### src/rtl/mem_arbiter_multi_pkg.sv
// mem_arbiter_multi_pkg
// Shared constants for the two-port memory arbiter: FSM state encodings,
// the memory access latency, and a helper that forms the memory byte
// enables for a command.
package mem_arbiter_multi_pkg;

   localparam logic [1:0] ST_ARB_IDLE = 2'd0;
   localparam logic [1:0] ST_ARB_A1   = 2'd1;
   localparam logic [1:0] ST_ARB_A2   = 2'd2;

   // Cycles from address presentation to read data capture. The sequencer
   // is built around this fixed value.
   localparam int unsigned MEM_LAT = 2;

   // Reads must never assert byte enables on the memory.
   function automatic logic [3:0] be_for_cmd(input logic we, input logic [3:0] be);
      return we ? be : 4'b0000;
   endfunction

endpackage

### src/rtl/mem_arbiter_multi_rr_pick2.sv
// rr_pick2
// Combinational 2-way round-robin winner selection.
//   req0_i, req1_i : request from port 0 / port 1
//   last_i         : port granted most recently
//   valid_o        : at least one port is requesting
//   win_o          : winning port (0/1), meaningful when valid_o is set
module rr_pick2 (
   input  logic req0_i,
   input  logic req1_i,
   input  logic last_i,
   output logic valid_o,
   output logic win_o
);

   always_comb begin
      valid_o = req0_i | req1_i;
      // On a tie the port not granted last wins; otherwise the lone requester.
      if (req0_i && req1_i) begin
         win_o = ~last_i;
      end else begin
         win_o = req1_i;
      end
   end

endmodule

### src/rtl/mem_arbiter_multi.sv
// mem_arbiter_multi
// Arbitrates a processor port (0) and an auxiliary port (1) onto the single
// shared memory and sequences each access over two cycles (A1, A2).
//   iCLK, iRST             : clock, synchronous active-low reset
//   iReq/iWe/iAddr/iWData/iBe{0,1} : per-port request, held until oAck
//   oAck{0,1}              : one-cycle pulse when the request is captured
//   oRValid{0,1}, oRData   : per-port read strobe, shared registered read data
//   oMemAddr/oMemWData/oMemWE/oMemBE, iMemRData : memory port
//   oGrant                 : port of the current or last access
//   oBusy                  : access in progress
module mem_arbiter_multi
   import mem_arbiter_multi_pkg::*;
#(
   parameter int unsigned AW = 32,
   parameter int unsigned DW = 32
) (
   input  logic          iCLK,
   input  logic          iRST,
   input  logic          iReq0,
   input  logic          iWe0,
   input  logic [AW-1:0] iAddr0,
   input  logic [DW-1:0] iWData0,
   input  logic [3:0]    iBe0,
   input  logic          iReq1,
   input  logic          iWe1,
   input  logic [AW-1:0] iAddr1,
   input  logic [DW-1:0] iWData1,
   input  logic [3:0]    iBe1,
   output logic          oAck0,
   output logic          oAck1,
   output logic          oRValid0,
   output logic          oRValid1,
   output logic [DW-1:0] oRData,
   output logic [AW-1:0] oMemAddr,
   output logic [DW-1:0] oMemWData,
   output logic          oMemWE,
   output logic [3:0]    oMemBE,
   input  logic [DW-1:0] iMemRData,
   output logic          oGrant,
   output logic          oBusy
);

   logic [1:0]    state_q, state_d;
   logic          last_q, last_d;
   logic          grant_q, grant_d;
   logic          cmd_we_q, cmd_we_d;
   logic          ack0_q, ack0_d;
   logic          ack1_q, ack1_d;
   logic          rv0_q, rv0_d;
   logic          rv1_q, rv1_d;
   logic [DW-1:0] rdata_q, rdata_d;
   logic [AW-1:0] addr_q, addr_d;
   logic [DW-1:0] wdata_q, wdata_d;
   logic          we_q, we_d;
   logic [3:0]    be_q, be_d;
   logic          busy_q, busy_d;

   logic          arb_en;
   logic          pick_valid;
   logic          pick_win;
   logic          sel_we;
   logic [AW-1:0] sel_addr;
   logic [DW-1:0] sel_wdata;
   logic [3:0]    sel_be;

   rr_pick2 u_rr_pick2 (
      .req0_i  (iReq0),
      .req1_i  (iReq1),
      .last_i  (last_q),
      .valid_o (pick_valid),
      .win_o   (pick_win)
   );

   always_comb begin
      sel_we    = pick_win ? iWe1    : iWe0;
      sel_addr  = pick_win ? iAddr1  : iAddr0;
      sel_wdata = pick_win ? iWData1 : iWData0;
      sel_be    = pick_win ? iBe1    : iBe0;
   end

   always_comb begin
      state_d  = state_q;
      last_d   = last_q;
      grant_d  = grant_q;
      cmd_we_d = cmd_we_q;
      ack0_d   = 1'b0;
      ack1_d   = 1'b0;
      rv0_d    = 1'b0;
      rv1_d    = 1'b0;
      rdata_d  = rdata_q;
      addr_d   = addr_q;
      wdata_d  = wdata_q;
      we_d     = 1'b0;
      be_d     = 4'b0000;
      busy_d   = 1'b0;
      arb_en   = 1'b0;

      case (state_q)
         ST_ARB_IDLE: begin
            arb_en = 1'b1;
         end
         ST_ARB_A1: begin
            state_d = ST_ARB_A2;
            busy_d  = 1'b1;
         end
         ST_ARB_A2: begin
            // Read data is valid while in A2; the owner is the last grant.
            if (!cmd_we_q) begin
               rdata_d = iMemRData;
               rv0_d   = ~last_q;
               rv1_d   = last_q;
            end
            state_d = ST_ARB_IDLE;
            arb_en  = 1'b1;
         end
         default: begin
            state_d = ST_ARB_IDLE;
         end
      endcase

      // Requests are only sampled in IDLE and A2, so an A2 hand-off starts
      // the next A1 without an idle bubble.
      if (arb_en && pick_valid) begin
         state_d  = ST_ARB_A1;
         busy_d   = 1'b1;
         last_d   = pick_win;
         grant_d  = pick_win;
         cmd_we_d = sel_we;
         ack0_d   = ~pick_win;
         ack1_d   = pick_win;
         addr_d   = sel_addr;
         wdata_d  = sel_wdata;
         we_d     = sel_we;
         be_d     = be_for_cmd(sel_we, sel_be);
      end
   end

   always_ff @(posedge iCLK) begin
      if (!iRST) begin
         state_q  <= ST_ARB_IDLE;
         last_q   <= 1'b1;
         grant_q  <= 1'b0;
         cmd_we_q <= 1'b0;
         ack0_q   <= 1'b0;
         ack1_q   <= 1'b0;
         rv0_q    <= 1'b0;
         rv1_q    <= 1'b0;
         rdata_q  <= '0;
         addr_q   <= '0;
         wdata_q  <= '0;
         we_q     <= 1'b0;
         be_q     <= 4'b0000;
         busy_q   <= 1'b0;
      end else begin
         state_q  <= state_d;
         last_q   <= last_d;
         grant_q  <= grant_d;
         cmd_we_q <= cmd_we_d;
         ack0_q   <= ack0_d;
         ack1_q   <= ack1_d;
         rv0_q    <= rv0_d;
         rv1_q    <= rv1_d;
         rdata_q  <= rdata_d;
         addr_q   <= addr_d;
         wdata_q  <= wdata_d;
         we_q     <= we_d;
         be_q     <= be_d;
         busy_q   <= busy_d;
      end
   end

   assign oAck0     = ack0_q;
   assign oAck1     = ack1_q;
   assign oRValid0  = rv0_q;
   assign oRValid1  = rv1_q;
   assign oRData    = rdata_q;
   assign oMemAddr  = addr_q;
   assign oMemWData = wdata_q;
   assign oMemWE    = we_q;
   assign oMemBE    = be_q;
   assign oGrant    = grant_q;
   assign oBusy     = busy_q;

endmodule
### config.mk
export PLATFORM = ihp-sg13g2
export DESIGN_NAME = mem_arbiter_multi
export DESIGN_NICKNAME = d
export VERILOG_FILES = /design/src/rtl/mem_arbiter_multi_pkg.sv /design/src/rtl/mem_arbiter_multi_rr_pick2.sv /design/src/rtl/mem_arbiter_multi.sv
export SDC_FILE = /design/constraint.sdc
export NUM_CORES = 1
export LEC_CHECK = 0
export ABC_AREA = 1
export BUFFER_PORTS_ARGS = -buffer_cell sg13g2_buf_1
export CAP_MARGIN = 20
export CORE_ASPECT_RATIO = 2
export CORE_MARGIN = 20
export CORE_UTILIZATION = 40
export DETAILED_ROUTE_END_ITERATION = 10
export HOLD_SLACK_MARGIN = 0.03
export PLACE_DENSITY = 0.72
export SLEW_MARGIN = 20
export SYNTH_ARGS = -nofsm -noshare
export SYNTH_HDL_FRONTEND = slang
export SYNTH_SLANG_ARGS = --single-unit
### constraint.sdc
create_clock -name iCLK -period 0.9 [get_ports iCLK]
set_clock_uncertainty 0.05 [all_clocks]
set_input_delay 0.09 -clock iCLK [delete_from_list [all_inputs] [get_ports iCLK]]
set_output_delay 0.09 -clock iCLK [all_outputs]
set_load 0.005 [all_outputs]
### ihp-sg13g2_excerpts/config.mk
# Excerpt of ihp-sg13g2/config.mk
# The design's config.mk overrides what is set with ?=.
export DONT_USE_CELLS += \
sg13g2_lgcp_1 \
sg13g2_sighold \
sg13g2_slgcp_1 \
sg13g2_dfrbp_2
export CORE_MARGIN ?= 17.5
export PLACE_DENSITY ?= 0.65
export MIN_ROUTING_LAYER    ?= Metal2
export MAX_ROUTING_LAYER    ?= Metal5
### ihp-sg13g2_excerpts/tech.lef
# Excerpt of ihp-sg13g2/lef/sg13g2_tech.lef
LAYER Metal2
  TYPE ROUTING ;
  DIRECTION VERTICAL ;
  PITCH 0.48 ;
  WIDTH 0.20 ;
END Metal2
LAYER Metal3
  TYPE ROUTING ;
  DIRECTION HORIZONTAL ;
  PITCH 0.42 ;
  WIDTH 0.20 ;
END Metal3
LAYER Metal4
  TYPE ROUTING ;
  DIRECTION VERTICAL ;
  PITCH 0.48 ;
  WIDTH 0.20 ;
END Metal4
LAYER Metal5
  TYPE ROUTING ;
  DIRECTION HORIZONTAL ;
  PITCH 0.42 ;
  WIDTH 0.20 ;
END Metal5
# Excerpt of ihp-sg13g2/lef/sg13g2_stdcell.lef
SITE CoreSite
  CLASS CORE ;
  SIZE 0.48 BY 3.78 ;
END CoreSite
### ihp-sg13g2_excerpts/setRC.tcl
# Excerpt of ihp-sg13g2/setRC.tcl
# kohm/um and pF/um, for estimates until the routed wires are extracted.
set_layer_rc -layer Metal2 -resistance 2.53519E-03 -capacitance 1.69121E-04
set_layer_rc -layer Metal3 -resistance 1.54329E-03 -capacitance 1.82832E-04
set_layer_rc -layer Metal4 -resistance 6.31424E-04 -capacitance 1.66454E-04
set_layer_rc -layer Metal5 -resistance 6.84051E-04 -capacitance 8.57431E-05
set_wire_rc -signal -resistance 2.07259E-03 -capacitance 1.73072E-04
set_wire_rc -clock -resistance 2.48603E-03 -capacitance 1.44812E-04
### ihp-sg13g2_excerpts/cells.lib
/* An excerpt, not the whole library; the values are those that the flow read. It holds, for a
   selection of cell families, the type with the most instances after synthesis of the first run.
   Some cells of the worst setup path after synthesis of the first run are included. Delay tables
   are given for some arcs of that path, cut to the rows and columns near its slews and loads.
   Further tables are examples, with their first few index points only. Other cells, attributes and
   tables are omitted. */
/* ihp-sg13g2/lib/sg13g2_stdcell_typ_1p20V_25C.lib */
library (sg13g2_stdcell_typ_1p20V_25C) {
  delay_model : table_lookup;
  capacitive_load_unit (1,pf);
  leakage_power_unit : "1pW";
  time_unit : "1ns";
  voltage_unit : "1V";
  nom_temperature : 25;
  nom_voltage : 1.2;
  operating_conditions (sg13g2_stdcell_typ_1p20V_25C) {
    process : 1;
    temperature : 25;
    voltage : 1.2;
  }
  power_lut_template (POWER_7x7ds1) {
    variable_1 : input_transition_time;
    variable_2 : total_output_net_capacitance;
  }
  lu_table_template (TIMING_DELAY_7x7ds1) {
    variable_1 : input_net_transition;
    variable_2 : total_output_net_capacitance;
  }
  power_lut_template (passive_POWER_7x1ds1) {
    variable_1 : input_transition_time;
  }
  cell (sg13g2_buf_4) {
    area : 14.5152;
    pin (X) {
      direction : "output";
      function : "A";
      timing () {
        related_pin : "A";
        timing_sense : positive_unate;
        timing_type : combinational;
        cell_rise (TIMING_DELAY_7x7ds1) {
          index_1 ("0.0186, 0.0966, 0.174");
          index_2 ("0.001, 0.0936");
          values ( \
            "0.0708627, 0.146472", \
            "0.112562, 0.189354", \
            "0.142069, 0.221334" \
          );
        }
      }
    }
    pin (A) {
      direction : "input";
      capacitance : 0.00370215;
    }
  }
  cell (sg13g2_buf_8) {
    area : 23.5872;
    pin (X) {
      direction : "output";
      function : "A";
      timing () {
        related_pin : "A";
        timing_sense : positive_unate;
        timing_type : combinational;
        cell_rise (TIMING_DELAY_7x7ds1) {
          index_1 ("0.0186, 0.0966");
          index_2 ("0.001, 0.1872, 0.312");
          values ( \
            "0.0558704, 0.128711, 0.172578", \
            "0.0936785, 0.167695, 0.211413" \
          );
        }
      }
    }
    pin (A) {
      direction : "input";
      capacitance : 0.00856578;
    }
  }
  cell (sg13g2_dfrbpq_1) {
    area : 48.9888;
    cell_leakage_power : 510.516;
    pin (Q) {
      direction : "output";
      function : "IQ";
      timing () {
        related_pin : "CLK";
        timing_sense : non_unate;
        timing_type : rising_edge;
        cell_rise (TIMING_DELAY_7x7ds1) {
          index_1 ("0.0186, 0.0966");
          index_2 ("0.001, 0.0234");
          values ( \
            "0.156312, 0.221556", \
            "0.193883, 0.259702" \
          );
        }
      }
    }
    pin (CLK) {
      direction : "input";
      capacitance : 0.00276968;
      internal_power () {
        rise_power (passive_POWER_7x1ds1) {
          index_1 ("0.0186, 0.0966, 0.174");
          values ( \
            "0.0110468, 0.0106605, 0.0106869" \
          );
        }
      }
    }
    pin (D) {
      direction : "input";
      capacitance : 0.00141962;
    }
    pin (RESET_B) {
      direction : "input";
      capacitance : 0.00508666;
    }
    ff (IQ,IQN) {
      clear : "RESET_B'";
      clocked_on : "CLK";
      next_state : "D";
    }
  }
  cell (sg13g2_inv_1) {
    area : 5.4432;
    cell_leakage_power : 63.0032;
    pin (Y) {
      direction : "output";
      function : "!(A)";
    }
    pin (A) {
      direction : "input";
      capacitance : 0.00286745;
    }
  }
  cell (sg13g2_nand2_1) {
    area : 7.2576;
    cell_leakage_power : 81.2456;
    pin (Y) {
      direction : "output";
      function : "!(A*B)";
      timing () {
        related_pin : "A";
        timing_sense : negative_unate;
        timing_type : combinational;
        cell_rise (TIMING_DELAY_7x7ds1) {
          index_1 ("0.0186, 0.0966, 0.174");
          index_2 ("0.001, 0.0234");
          values ( \
            "0.022718, 0.0868603", \
            "0.0437056, 0.129513", \
            "0.0541793, 0.163308" \
          );
        }
        cell_fall (TIMING_DELAY_7x7ds1) {
          index_1 ("0.0186, 0.0966");
          index_2 ("0.001, 0.0234");
          values ( \
            "0.0301493, 0.124142", \
            "0.0529312, 0.165599" \
          );
        }
      }
      internal_power () {
        related_pin : "B";
        rise_power (POWER_7x7ds1) {
          index_1 ("0.0186, 0.0966, 0.174");
          index_2 ("0.001, 0.0234, 0.039");
          values ( \
            "0.00191815, 0.00206323, 0.00203896", \
            "0.00176814, 0.00192937, 0.00193448", \
            "0.00188254, 0.00186873, 0.00190522" \
          );
        }
      }
    }
    pin (A) {
      direction : "input";
      capacitance : 0.00288593;
    }
    pin (B) {
      direction : "input";
      capacitance : 0.00297812;
    }
  }
  cell (sg13g2_nand2_2) {
    area : 10.8864;
    pin (Y) {
      direction : "output";
      function : "!(A*B)";
      timing () {
        related_pin : "A";
        timing_sense : negative_unate;
        timing_type : combinational;
        cell_fall (TIMING_DELAY_7x7ds1) {
          index_1 ("0.0186, 0.0966");
          index_2 ("0.001, 0.0468");
          values ( \
            "0.027759, 0.128487", \
            "0.0486642, 0.169885" \
          );
        }
      }
    }
    pin (A) {
      direction : "input";
      capacitance : 0.00559162;
    }
    pin (B) {
      direction : "input";
      capacitance : 0.00571313;
    }
  }
  cell (sg13g2_nor2_1) {
    area : 7.2576;
    cell_leakage_power : 82.9235;
    pin (Y) {
      direction : "output";
      function : "!(A+B)";
    }
    pin (A) {
      direction : "input";
      capacitance : 0.00304068;
    }
    pin (B) {
      direction : "input";
      capacitance : 0.00291906;
    }
  }
  cell (sg13g2_nor2b_1) {
    area : 9.072;
    pin (Y) {
      direction : "output";
      function : "!(A+!B_N)";
      timing () {
        related_pin : "A";
        timing_sense : negative_unate;
        timing_type : combinational;
        cell_rise (TIMING_DELAY_7x7ds1) {
          index_1 ("0.0186, 0.0966, 0.174");
          index_2 ("0.001, 0.0234");
          values ( \
            "0.035322, 0.168088", \
            "0.0582541, 0.20336", \
            "0.0706163, 0.236802" \
          );
        }
      }
    }
    pin (A) {
      direction : "input";
      capacitance : 0.00292348;
    }
    pin (B_N) {
      direction : "input";
      capacitance : 0.00226593;
    }
  }
}
# [Cells and area after synthesis of the first run, for the excerpt's cell types]
[synth_cells_by_type] cell_type="nand2_1" count=210 area_um2=1524.1
[synth_cells_by_type] cell_type="inv_1" count=135 area_um2=734.8
[synth_cells_by_type] cell_type="dfrbpq_1" count=111 area_um2=5437.8
[synth_cells_by_type] cell_type="nor2_1" count=66 area_um2=479.0
[synth_cells_by_type] cell_type="buf_4" count=7 area_um2=101.6
[synth_cells_by_type] cell_type="nor2b_1" count=4 area_um2=36.3
[synth_cells_by_type] cell_type="buf_8" count=3 area_um2=70.8
[synth_cells_by_type] cell_type="nand2_2" count=1 area_um2=10.9
[synth_cells_by_type] cell_type="other types (10)" count=214 area_um2=1908.7
[synth_cells_by_type] cell_type="total" count=751 area_um2=10304.0

# [Cell delays on the worst setup path before layout of the first run]
# No wires, ideal clock.
[synth_launch] path_kind="reg-to-reg" launch_clk_at_ns=0.0000
[synth_path_arcs] cell_type="dfrbpq_1" arc="CLK->Q" edge_in_out="rise->rise" input_transition_ns=0.0000 fanout=3 output_load_pF=0.0088 cell_delay_ns=0.1701
[synth_path_arcs] cell_type="nand2_1" arc="A->Y" edge_in_out="rise->fall" input_transition_ns=0.0472 fanout=1 output_load_pF=0.0026 cell_delay_ns=0.0456
[synth_path_arcs] cell_type="buf_2" arc="A->X" edge_in_out="fall->fall" input_transition_ns=0.0329 fanout=7 output_load_pF=0.0166 cell_delay_ns=0.0887
[synth_path_arcs] cell_type="nand2_1" arc="A->Y" edge_in_out="fall->rise" input_transition_ns=0.0387 fanout=1 output_load_pF=0.0039 cell_delay_ns=0.0370
[synth_path_arcs] cell_type="buf_4" arc="A->X" edge_in_out="rise->rise" input_transition_ns=0.0299 fanout=7 output_load_pF=0.0247 cell_delay_ns=0.0963
[synth_path_arcs] cell_type="buf_8" arc="A->X" edge_in_out="rise->rise" input_transition_ns=0.0420 fanout=10 output_load_pF=0.0293 cell_delay_ns=0.0783
[synth_path_arcs] cell_type="nand2_1" arc="A->Y" edge_in_out="rise->fall" input_transition_ns=0.0290 fanout=1 output_load_pF=0.0028 cell_delay_ns=0.0411
[synth_path_arcs] cell_type="nand2_1" arc="A->Y" edge_in_out="fall->rise" input_transition_ns=0.0309 fanout=1 output_load_pF=0.0057 cell_delay_ns=0.0402
[synth_path_arcs] cell_type="nand2_2" arc="A->Y" edge_in_out="rise->fall" input_transition_ns=0.0437 fanout=6 output_load_pF=0.0171 cell_delay_ns=0.0721
[synth_path_arcs] cell_type="nor2b_1" arc="A->Y" edge_in_out="fall->rise" input_transition_ns=0.0655 fanout=1 output_load_pF=0.0014 cell_delay_ns=0.0517
[synth_path_end] arrival_ns=0.7211 required_time_ns=0.7276 slack_ns=0.0065

==> results.py, run 1 <==
metrics = {
    "detailed_routing": {
        "via_count": 7293,
        "drt_iter0_drc": 500,
        "drc_errors": 0,
        "ant_nets": 0,
        "wirelength_um": 37700,
        "firstDrtPassIters": 5,
        "wire_per_inst_um": 27.0,
        "via_per_inst": 5.22,
    },
    "timing": {
        "post-route-worst-setup-slack_ps": -130,
        "hold_ws_ps": 45.0,
        "hold_viol_final": 0,
        "rsz0062_at_grt": "true",
        "fin_crit_sh": 1.14,
        "setup-tns-final_ps": -3960,
        "period_needed_ps": 1030,
        "setup_violations": 80,
        "drv_slew": 0,
        "tightest_slew_ps": 250,
        "drv_fanout": 1,
        "max_freq_mhz": 971,
        "slew_headroom": 0.900,
    },
    "critical_path": {
        "critPathArrivalTime_ps": 1150,
        "r2r_slack_ps": -130,
        "cp-end-kind": "flop",
        "r2r_start": "state_q[1]",
        "startpoint": "state_q[1]",
        "critPathMaxStageDelay_ps": 210,
        "rr_endpoint": "oRData[15]",
        "crit_buf_inv": 4,
        "cp.required_ps": 1020,
        "critPathKind": "flop to flop",
        "crit_fanout": 6,
        "cp_top_family": "simple AND/OR/NAND/NOR gates",
        "crit_path_cell_trace": "inv_2 -> nor3_2 -> inv_2 -> buf_8 -> buf_2 -> nor2_2 -> nor3_2",
        "critPathSlowestCell": "nor3_2",
        "r2r_cells": 7,
        "cp-start-kind": "flop",
    },
    "final_layout": {
        "finalNetCount": 1573,
        "diodes": 0,
        "synthToLayoutAreaGrowth_pct": 80.7,
        "n_fill_cell": 1000,
        "drive_above_1_share": 0.129,
    },
    "run_status": {
        "violations": "fanout limit, setup timing",
        "status": "finished with violations",
    },
    "placement": {
        "hpwl_um": 23100,
        "gp_congestion": 0.611,
        "port_buffers": 280,
    },
    "global_routing": {
        "grt_pass1_vias": 7118,
        "grt_overflow": 0,
        "grt_util_all_layers": 0.115,
        "metal4_usage": 0.0148,
        "use_metal3": 0.167,
        "grt_pass1_wl_um": 52300,
        "antenna_found_initial": 0,
        "gr-max-usage-layer": "Metal2",
        "grt_max_degree": 17,
        "use_metal2": 0.297,
    },
    "worst_hold_path": {
        "holdPathStages": 5,
        "hold_end": "oMemWData[15]",
        "min_from": "iWData1[15]",
        "min-delay-path-class": "input pin to flop",
    },
    "clocking": {
        "cts-root-buf": "buf_8",
        "cts_buffers": 17,
        "clock-sinks": 111,
        "cts_tree": "built",
        "cts.htree.levels": 4,
        "clk_latency_ps": 300,
        "clkTransAtPathRegs_ps": 30,
        "clockBufferDepth": 2,
    },
    "synthesis": {
        "synth_commonest_cells": "nand2_1 (210), inv_1 (135), nand3_1 (133)",
        "synth_warnings": 1,
        "synth_top_area_cell": "dfrbpq_1",
        "syn_inst": 751,
        "synth.area.top_cells": "dfrbpq_1 (53%), nand2_1 (15%), nand3_1 (12%), inv_1 (7.1%), nor2_1 (4.6%)",
        "netlist_area_um2": 10300,
        "yosysSeqAreaShare": 0.528,
        "yosysUniqueCellTypes": 18,
        "syn_area_per_cell_um2": 13.7,
        "ys.flop_type": "dfrbpq_1",
        "synth_top_area_share": 0.528,
        "yosys.cell_count.top_type": "nand2_1",
        "ys_ff_latch": 111,
    },
    "floorplan": {
        "die_y_um": 267,
        "dieArea_um2": 41000,
        "fp-row-count": 59,
        "core-area_um2": 25300,
        "fp.dieW_um": 153,
        "taps": 0,
        "ios": 281,
        "floorplan.initialDensity": 0.408,
    },
    "job": {
        "maxCapViolCount": 0,
    },
    "power_and_ir_drop": {
        "powerDensity_nw_per_um2": 735,
        "leakage_nw": 615,
        "ir_worst_vdd_v": 0.0213,
    },
}
tightest hold or removal path, cell delays in order:
cell	delay (ps)
buf_1	50
inv_1	40
nand3_1	80
nand3_1	60
nand2_1	40
how the worst max path moves through the flow:
stage                    end  slack [ps]  cells after the start
6_report          oRData[15]        -130                      7
5_1_grt           oRData[11]        -190                      6
4_1_cts           oRData[14]         -30                      6
3_5_place_dp      oRData[25]        -120                      5
3_3_place_gp   oMemWData[28]         -90                      8
2_1_floorplan      oMemBE[0]           6                      9
stage by stage:
step	cells	utilization	area, um^2	power (mW)	setup WS [ps]
floorplan	861	-	11100	7.94	6.46
global placement	1198	0.559	14100	8.77	-94.6
detailed placement	1198	0.559	14100	8.80	-123
CTS	1380	0.705	17800	13.4	-29.8
global route	1398	0.737	18600	14.1	-191
finish	1398	0.737	18600	13.7	-130
cell families after synthesis:
kind of cell / Yosys count / share of synthesized area
AND/OR/NAND/NOR: 454 / 0.352
buffers and inverters: 184 / 0.118
flip-flops: 111 / 0.528
AO/OA/AOI/OAI: 1 / 0.000880
other: 1 / 0.000704
state kept, by name, indices dropped and copies added (netlist names), 2 cells and up:
signal,flops
oMemBE,4
oMemWData,32
oRData,32
state_q,2
oMemAddr,32
per-layer routing:
layer	wire length [um]	up-vias
Metal1	-	3561
Metal2	18600	3295
Metal3	15600	433
Metal4	3460	4
Metal5	27	-
power breakdown:
group / switching (mW) / internal, mW
Clock: 1.44 / 2.66
Sequential: 0.130 / 7.15
Combinational: 1.02 / 1.29
Total: 2.59 / 11.1
layout make-up:
type                            count  area (um^2)  share of cell area
Multi-Input combinational cell    455         3950               0.212
Timing Repair Buffer              567         6920               0.372
Inverter                          136          748              0.0401
Sequential cell                   111         5440               0.292
Clock inverter                      1         5.44            0.000292
Clock buffer                       17          749              0.0402
Tie cell                          111          806              0.0433
cell usage in the layout, fill, tap and decap left out:
cell type,count
nand3_1,133
inv_2,4
tiehi,111
dfrbpq_1,109
nor2_1,34
buf_1,321
nor3_2,20
nor2b_1,4
nor2_2,34
buf_16,29
nand2_2,17
nand2b_1,1
dlygate4sd3_1,159
inv_1,133
buf_8,49
buf_2,19
nand2_1,194
a21oi_1,1
nor3_1,17
dfrbpq_2,2
buf_4,7
what timing repair did:
| item | 4_1_cts | 5_1_grt |
|---|---|---|
| hold buffers | 159 | 0 |
| endpoints found under the setup margin | 101 | 102 |
| gates resized for setup | 34 | 101 |
| setup buffers | 5 | 18 |
| endpoints found under the hold margin | 103 | 0 |
| pin swaps | 12 | 33 |
Power figures use the tool's default switching activity.
==> run 2, diff against run 1 <==
--- a/config.mk
+++ b/config.mk
@@ -6,7 +6,7 @@
 export NUM_CORES = 1
 export LEC_CHECK = 0
 export ABC_AREA = 1
-export BUFFER_PORTS_ARGS = -buffer_cell sg13g2_buf_1
+export BUFFER_PORTS_ARGS = -buffer_cell sg13g2_buf_2
 export CAP_MARGIN = 20
 export CORE_ASPECT_RATIO = 2
 export CORE_MARGIN = 20
@@ -17,4 +17,5 @@
 export SLEW_MARGIN = 20
 export SYNTH_ARGS = -nofsm -noshare
 export SYNTH_HDL_FRONTEND = slang
+export SYNTH_HIERARCHICAL = 1
 export SYNTH_SLANG_ARGS = --single-unit
==> run 2 against run 1 <==
The flow finishes with violations (hold timing, fanout limit, setup timing). Power up 2.7%. Largest power group unchanged. Critical path depth rose by 1. Highest routed layer unchanged. Setup slack worse by 55 ps. Count of clock-buffer cells in the layout is the same. Register-to-register slack got worse by 60 ps. Final cell count about the same.
==> results.py, run 2 <==
metrics = {
    "timing": {
        "max_freq_mhz": 921,
        "drv_fanout": 1,
        "post-route-worst-setup-slack_ps": -186,
        "fin_crit_sh": 1.21,
        "slew_headroom": 0.929,
        "period_needed_ps": 1090,
        "hold_ws_ps": -23.6,
        "rsz0062_at_grt": "true",
        "tightest_slew_ps": 178,
        "hold_viol_final": 1,
        "setup_violations": 100,
        "drv_slew": 0,
    },
    "run_status": {
        "violations": "hold timing, fanout limit, setup timing",
        "status": "finished with violations",
    },
    "clocking": {
        "cts.htree.levels": 4,
        "clk_latency_ps": 300,
        "holdBufCountCts": 168,
        "clockBufferDepth": 2,
        "cts-root-buf": "buf_8",
        "cts_tree": "built",
        "cts_buffers": 17,
        "clkTransAtPathRegs_ps": 30,
        "clock-sinks": 111,
    },
    "final_layout": {
        "final_common_cell": "buf_2",
        "synthToLayoutAreaGrowth_pct": 88.1,
        "diodes": 0,
        "final_util": 0.769,
        "finalNetCount": 1574,
        "n_fill_cell": 891,
        "drive_above_1_share": 0.332,
        "final_cell_mix": "buf_2 (296), nand2_1 (245), dlygate4sd3_1 (168)",
        "fin_cells": 1399,
    },
    "global_routing": {
        "grt_util_all_layers": 0.124,
        "grt_pass1_wl_um": 56100,
        "antenna_found_initial": 0,
        "grt_max_degree": 17,
        "grt_pass1_vias": 7399,
        "grt_overflow": 0,
    },
    "critical_path": {
        "r2r_cells": 8,
        "rr_endpoint": "oMemAddr[25]",
        "cp-end-kind": "flop",
        "critPathSlowestCell": "dfrbpq_2",
        "crit_path_cell_trace": "a21oi_2 -> buf_8 -> buf_8 -> buf_2 -> nand2_1 -> o21ai_1 -> nand2_1 -> nand2_1",
        "endpoint": "oMemAddr[25]",
        "r2r_slack_ps": -190,
        "critPathKind": "flop to flop",
        "critPathMaxStageDelay_ps": 190,
        "startpoint": "last_q",
        "crit_fanout": 8,
        "crit_buf_inv": 3,
        "cp_top_family": "buffers and inverters",
        "cp-start-kind": "flop",
        "cp.depth": 8,
        "critPathArrivalTime_ps": 1220,
        "r2r_start": "last_q",
        "crit_top_cell": "nand2_1",
        "cp.required_ps": 1030,
    },
    "job": {
        "maxCapViolCount": 0,
    },
    "floorplan": {
        "fp-row-count": 59,
        "dieArea_um2": 41100,
        "die_y_um": 267,
        "taps": 0,
        "ios": 281,
        "core-area_um2": 25300,
        "floorplan.initialDensity": 0.409,
        "fp.dieW_um": 154,
    },
    "detailed_routing": {
        "metal3WireLength_um": 17200,
        "drt_iter0_drc": 696,
        "metal4_wirelength_um": 3610,
        "via_count": 7718,
        "drc_errors": 0,
        "firstDrtPassIters": 5,
        "via_per_inst": 5.52,
        "wire_per_inst_um": 29.6,
        "wirelength_um": 41400,
        "highest_layer": "Metal5",
        "ant_nets": 0,
        "drt-metal2-wl_um": 20600,
    },
    "power_and_ir_drop": {
        "power_mw": 14.1,
        "ir_worst_vdd_v": 0.0131,
        "leakage_nw": 610,
        "powerDensity_nw_per_um2": 724,
    },
    "synthesis": {
        "synth_commonest_cells": "nand2_1 (294), dfrbpq_1 (111), inv_1 (102)",
        "syn_area_per_cell_um2": 13.9,
        "synth_top_area_share": 0.526,
        "netlist_area_um2": 10300,
        "synth_top_area_cell": "dfrbpq_1",
        "yosys.cell_count.top_type": "nand2_1",
        "synth.area.top_cells": "dfrbpq_1 (53%), nand2_1 (21%), o21ai_1 (5.8%), inv_1 (5.4%), nor2b_1 (3.2%)",
        "syn_inst": 743,
        "ys_ff_latch": 111,
        "yosysSeqAreaShare": 0.526,
        "synth_warnings": 4,
        "yosysUniqueCellTypes": 20,
        "ys.flop_type": "dfrbpq_1",
    },
    "worst_hold_path": {
        "min-delay-path-class": "input pin to flop",
        "min_from": "iRST",
    },
    "placement": {
        "gp_congestion": 0.611,
        "port_buffers": 280,
        "post-place-cells": 1192,
        "preCtsSetupSlack_ps": -102,
        "hpwl_um": 22400,
    },
}
==> run 2: changes by cell type after synthesis, sizes merged, moves of 32 or more <==
cell / previous run / this run
nand2: 211 / 296
nand2b: 1 / 34
nand3: 133 / 32
nor2: 68 / 7
nor2b: 4 / 36
nor3: 37 / 3
o21ai: 0 / 66
==> run 2: tightest hold or removal path: stages <==
cell	delay, ps
buf_2	80
inv_2	40
nor2_2	70
==> run 2: cells by family after synthesis <==
logic type	after synthesis	synth area share
DFF	111	0.526
and+or+nand+nor	408	0.306
AOI/OAI and AO/OA	73	0.0646
other	1	0.000702
buffers and inverters	150	0.102
==> run 2: area by class of cell <==
type / count / area (um^2) / area share
repair buffers: 573 / 7770 / 0.399
multi-input cells: 481 / 4080 / 0.210
clock inverters: 1 / 5.44 / 0.000280
clock buffers: 17 / 749 / 0.0385
inverters: 105 / 588 / 0.0302
flip-flops and latches: 111 / 5440 / 0.280
tie cells: 111 / 806 / 0.0414
==> run 2: routing by layer <==
layer | vias to the layer above | GRT usage
Metal1 | 3522 | -
Metal2 | 3650 | 0.319
Metal3 | 534 | 0.179
Metal4 | 12 | 0.0145
Metal5 | - | 0
==> run 2: worst min path at each step <==
stage               slack, ps  depth (start not counted)            end
floorplan                 170                          2      oMemBE[0]
global placement          220                          2  oMemWData[25]
detailed placement        230                          2   oMemAddr[15]
CTS                       -50                          3     state_q[0]
global route              -40                          3     state_q[0]
finish                    -20                          3     state_q[0]
==> run 2: stage by stage <==
stage	area [um^2]	TNS, ps
2_1_floorplan	11100	0
3_3_place_gp	14500	-2890
5_1_grt	19400	-11150
4_1_cts	18800	-3940
3_5_place_dp	14500	-4330
6_report	19400	-6760
==> run 2: report_power, final <==
group / switching (mW) / internal (mW)
Combinational: 1.13 / 1.59
Sequential: 0.129 / 7.11
Clock: 1.44 / 2.66
Total: 2.69 / 11.4
==> run 2: timing repair <==
action | CTS | global route
pin swaps | 74 | 72
resized for setup | 82 | 85
hold endpoints to repair | 101 | 1
setup buffers | 13 | 10
setup endpoints to repair | 91 | 107
gates cloned | 0 | 0
==> run 3, diff against run 2 <==
--- a/config.mk
+++ b/config.mk
@@ -13,7 +13,7 @@
 export CORE_UTILIZATION = 40
 export DETAILED_ROUTE_END_ITERATION = 10
 export HOLD_SLACK_MARGIN = 0.03
-export PLACE_DENSITY = 0.72
+export PLACE_DENSITY = 0.69
 export SLEW_MARGIN = 20
 export SYNTH_ARGS = -nofsm -noshare
 export SYNTH_HDL_FRONTEND = slang
==> constraint.sdc (replaced) <==
create_clock -name iCLK -period 1 [get_ports iCLK]
set_clock_uncertainty 0.05 [all_clocks]
set_input_delay 0.1 -clock iCLK [delete_from_list [all_inputs] [get_ports iCLK]]
set_output_delay 0.1 -clock iCLK [all_outputs]
set_load 0.005 [all_outputs]
==> run 3 against run 2 <==
The flow finishes with violations (fanout limit, setup timing). Non-clock buffer count is 40 lower. Via count is 10% lower. Clock power fell by 10%. Fmax increased by 4.2%. Sequential share of layout area up 1.3 points. Largest power group unchanged. Largest cell class unchanged. Register-to-register slack better by 140 ps. Final cell count down 2.9%. Sequential cell count did not move. Power down 12%. Cell area fell by 4.5%. First-iteration DRC count decreased by 29%. Combinational power decreased by 20%.
==> results.py, run 3 (synthesis results as in run 2) <==
metrics = {
    "run_status": {
        "status": "finished with violations",
        "violations": "fanout limit, setup timing",
    },
    "critical_path": {
        "cp.depth": 7,
        "critPathArrivalTime_ps": 1170,
        "rr_endpoint": "oMemAddr[25]",
        "cp_top_family": "buffers and inverters",
        "critPathSlowestCell": "dfrbpq_2",
        "r2r_start": "last_q",
        "cp-start-kind": "flop",
        "r2r_slack_ps": -40,
        "critPathKind": "flop to flop",
        "critPathMaxStageDelay_ps": 190,
        "crit_fanout": 8,
        "startpoint": "last_q",
        "cp-end-kind": "flop",
        "r2r_cells": 7,
        "crit_path_cell_trace": "a21oi_2 -> buf_8 -> buf_16 -> buf_16 -> o21ai_1 -> nand2_1 -> nand2_1",
        "cp.required_ps": 1130,
        "crit_buf_inv": 3,
    },
    "timing": {
        "post-route-worst-setup-slack_ps": -41.6,
        "tightest_slew_ps": 201,
        "drv_fanout": 1,
        "fin_crit_sh": 1.04,
        "slew_headroom": 0.920,
        "drv_slew": 0,
        "period_needed_ps": 1040,
        "hold_viol_final": 0,
        "rsz0062_at_grt": "true",
        "hold_ws_ps": 50.5,
        "max_freq_mhz": 960,
        "setup_violations": 11,
    },
    "placement": {
        "post-place-cells": 1170,
        "port_buffers": 280,
        "gp_congestion": 0.626,
        "hpwl_um": 21500,
        "place_area_um2": 14200,
    },
    "final_layout": {
        "final_common_cell": "buf_2",
        "final_util": 0.735,
        "n_fill_cell": 997,
        "diodes": 0,
        "design_area_um2": 18600,
        "finalNetCount": 1534,
        "drive_above_1_share": 0.302,
        "synthToLayoutAreaGrowth_pct": 79.7,
        "final_cell_mix": "buf_2 (293), nand2_1 (251), dlygate4sd3_1 (164)",
        "fin_cells": 1359,
    },
    "clocking": {
        "cts_tree": "built",
        "clk_latency_ps": 290,
        "cts.htree.levels": 4,
        "clockBufferDepth": 2,
        "clock-sinks": 111,
        "cts_buffers": 17,
        "clkTransAtPathRegs_ps": 30,
        "cts-root-buf": "buf_8",
    },
    "detailed_routing": {
        "drt_iter0_drc": 497,
        "firstDrtPassIters": 4,
        "wire_per_inst_um": 26.7,
        "via_count": 6933,
        "via_per_inst": 5.10,
        "drc_errors": 0,
        "ant_nets": 0,
        "wirelength_um": 36300,
    },
    "global_routing": {
        "grt_max_degree": 17,
        "grt_util_all_layers": 0.105,
        "antenna_found_initial": 0,
        "grt_pass1_vias": 6692,
        "grt_overflow": 0,
        "grt_pass1_wl_um": 48100,
    },
    "worst_hold_path": {
        "min_from": "iWData0[11]",
        "holdPathStages": 5,
        "hold_end": "oMemWData[11]",
        "min-delay-path-class": "input pin to flop",
    },
    "floorplan": {
        "fp-row-count": 59,
        "ios": 281,
        "taps": 0,
        "dieArea_um2": 41100,
        "floorplan.initialDensity": 0.409,
        "core-area_um2": 25300,
        "die_y_um": 267,
        "fp.dieW_um": 154,
    },
    "power_and_ir_drop": {
        "leakage_nw": 633,
        "powerDensity_nw_per_um2": 665,
        "ir_worst_vdd_v": 0.00909,
    },
    "job": {
        "maxCapViolCount": 0,
    },
}
-- run 3: metrics by stage --
stage          power, mW  setup slack [ps]  TNS, ps
4_1_cts             12.0             -1.58    -2.83
6_report            12.4             -41.6     -220
5_1_grt             12.7              -102    -2560
3_5_place_dp        7.93              -147    -1640
2_1_floorplan       7.17               112        0
3_3_place_gp        7.91              9.55        0
-- run 3: layout make-up --
class,instances,area (um^2),area share
clock buffer,17,749,0.0404
clock inverter,1,5.44,0.000293
inverter,105,582,0.0314
multi-input combinational,481,4000,0.215
sequential,111,5440,0.293
tie,111,806,0.0434
timing repair buffer,533,6980,0.376
-- run 3: power breakdown --
part / switching [mW] / total (mW) / internal (mW)
clock network: 1.28 / 3.68 / 2.40
logic: 0.904 / 2.17 / 1.26
registers: 0.106 / 6.51 / 6.40
-- run 3: worst max-delay path by stage --
stage,end,slack [ps]
after floorplan,oMemAddr[0],110
after global placement,oMemAddr[17],10
after detailed placement,oMemWData[14],-150
after CTS,oMemAddr[21],-2
after global routing,oMemAddr[25],-100
final,oMemAddr[25],-40
-- run 3: metal layers --
layer | GRT usage | share of wire | wire length [um]
Metal2 | 0.258 | 0.50 | 18200
Metal3 | 0.167 | 0.44 | 16000
Metal4 | 0.00560 | 0.057 | 2060
Metal5 | 0 | 0.00033 | 12
-- run 3: repair_timing --
item,in CTS,in global routing
hold buffers,164,1
endpoints found under the setup margin,22,93
gates resized for setup,10,103
setup buffers,2,7
hold endpoints to repair,103,1
pin swaps,4,62
-- run 3: tightest hold or removal path: cells and delay by family --
kind                   cells  cell delay, ps
and+or+nand+nor            2              90
buffers and inverters      2              90
AOI/OAI and AO/OA          1              80
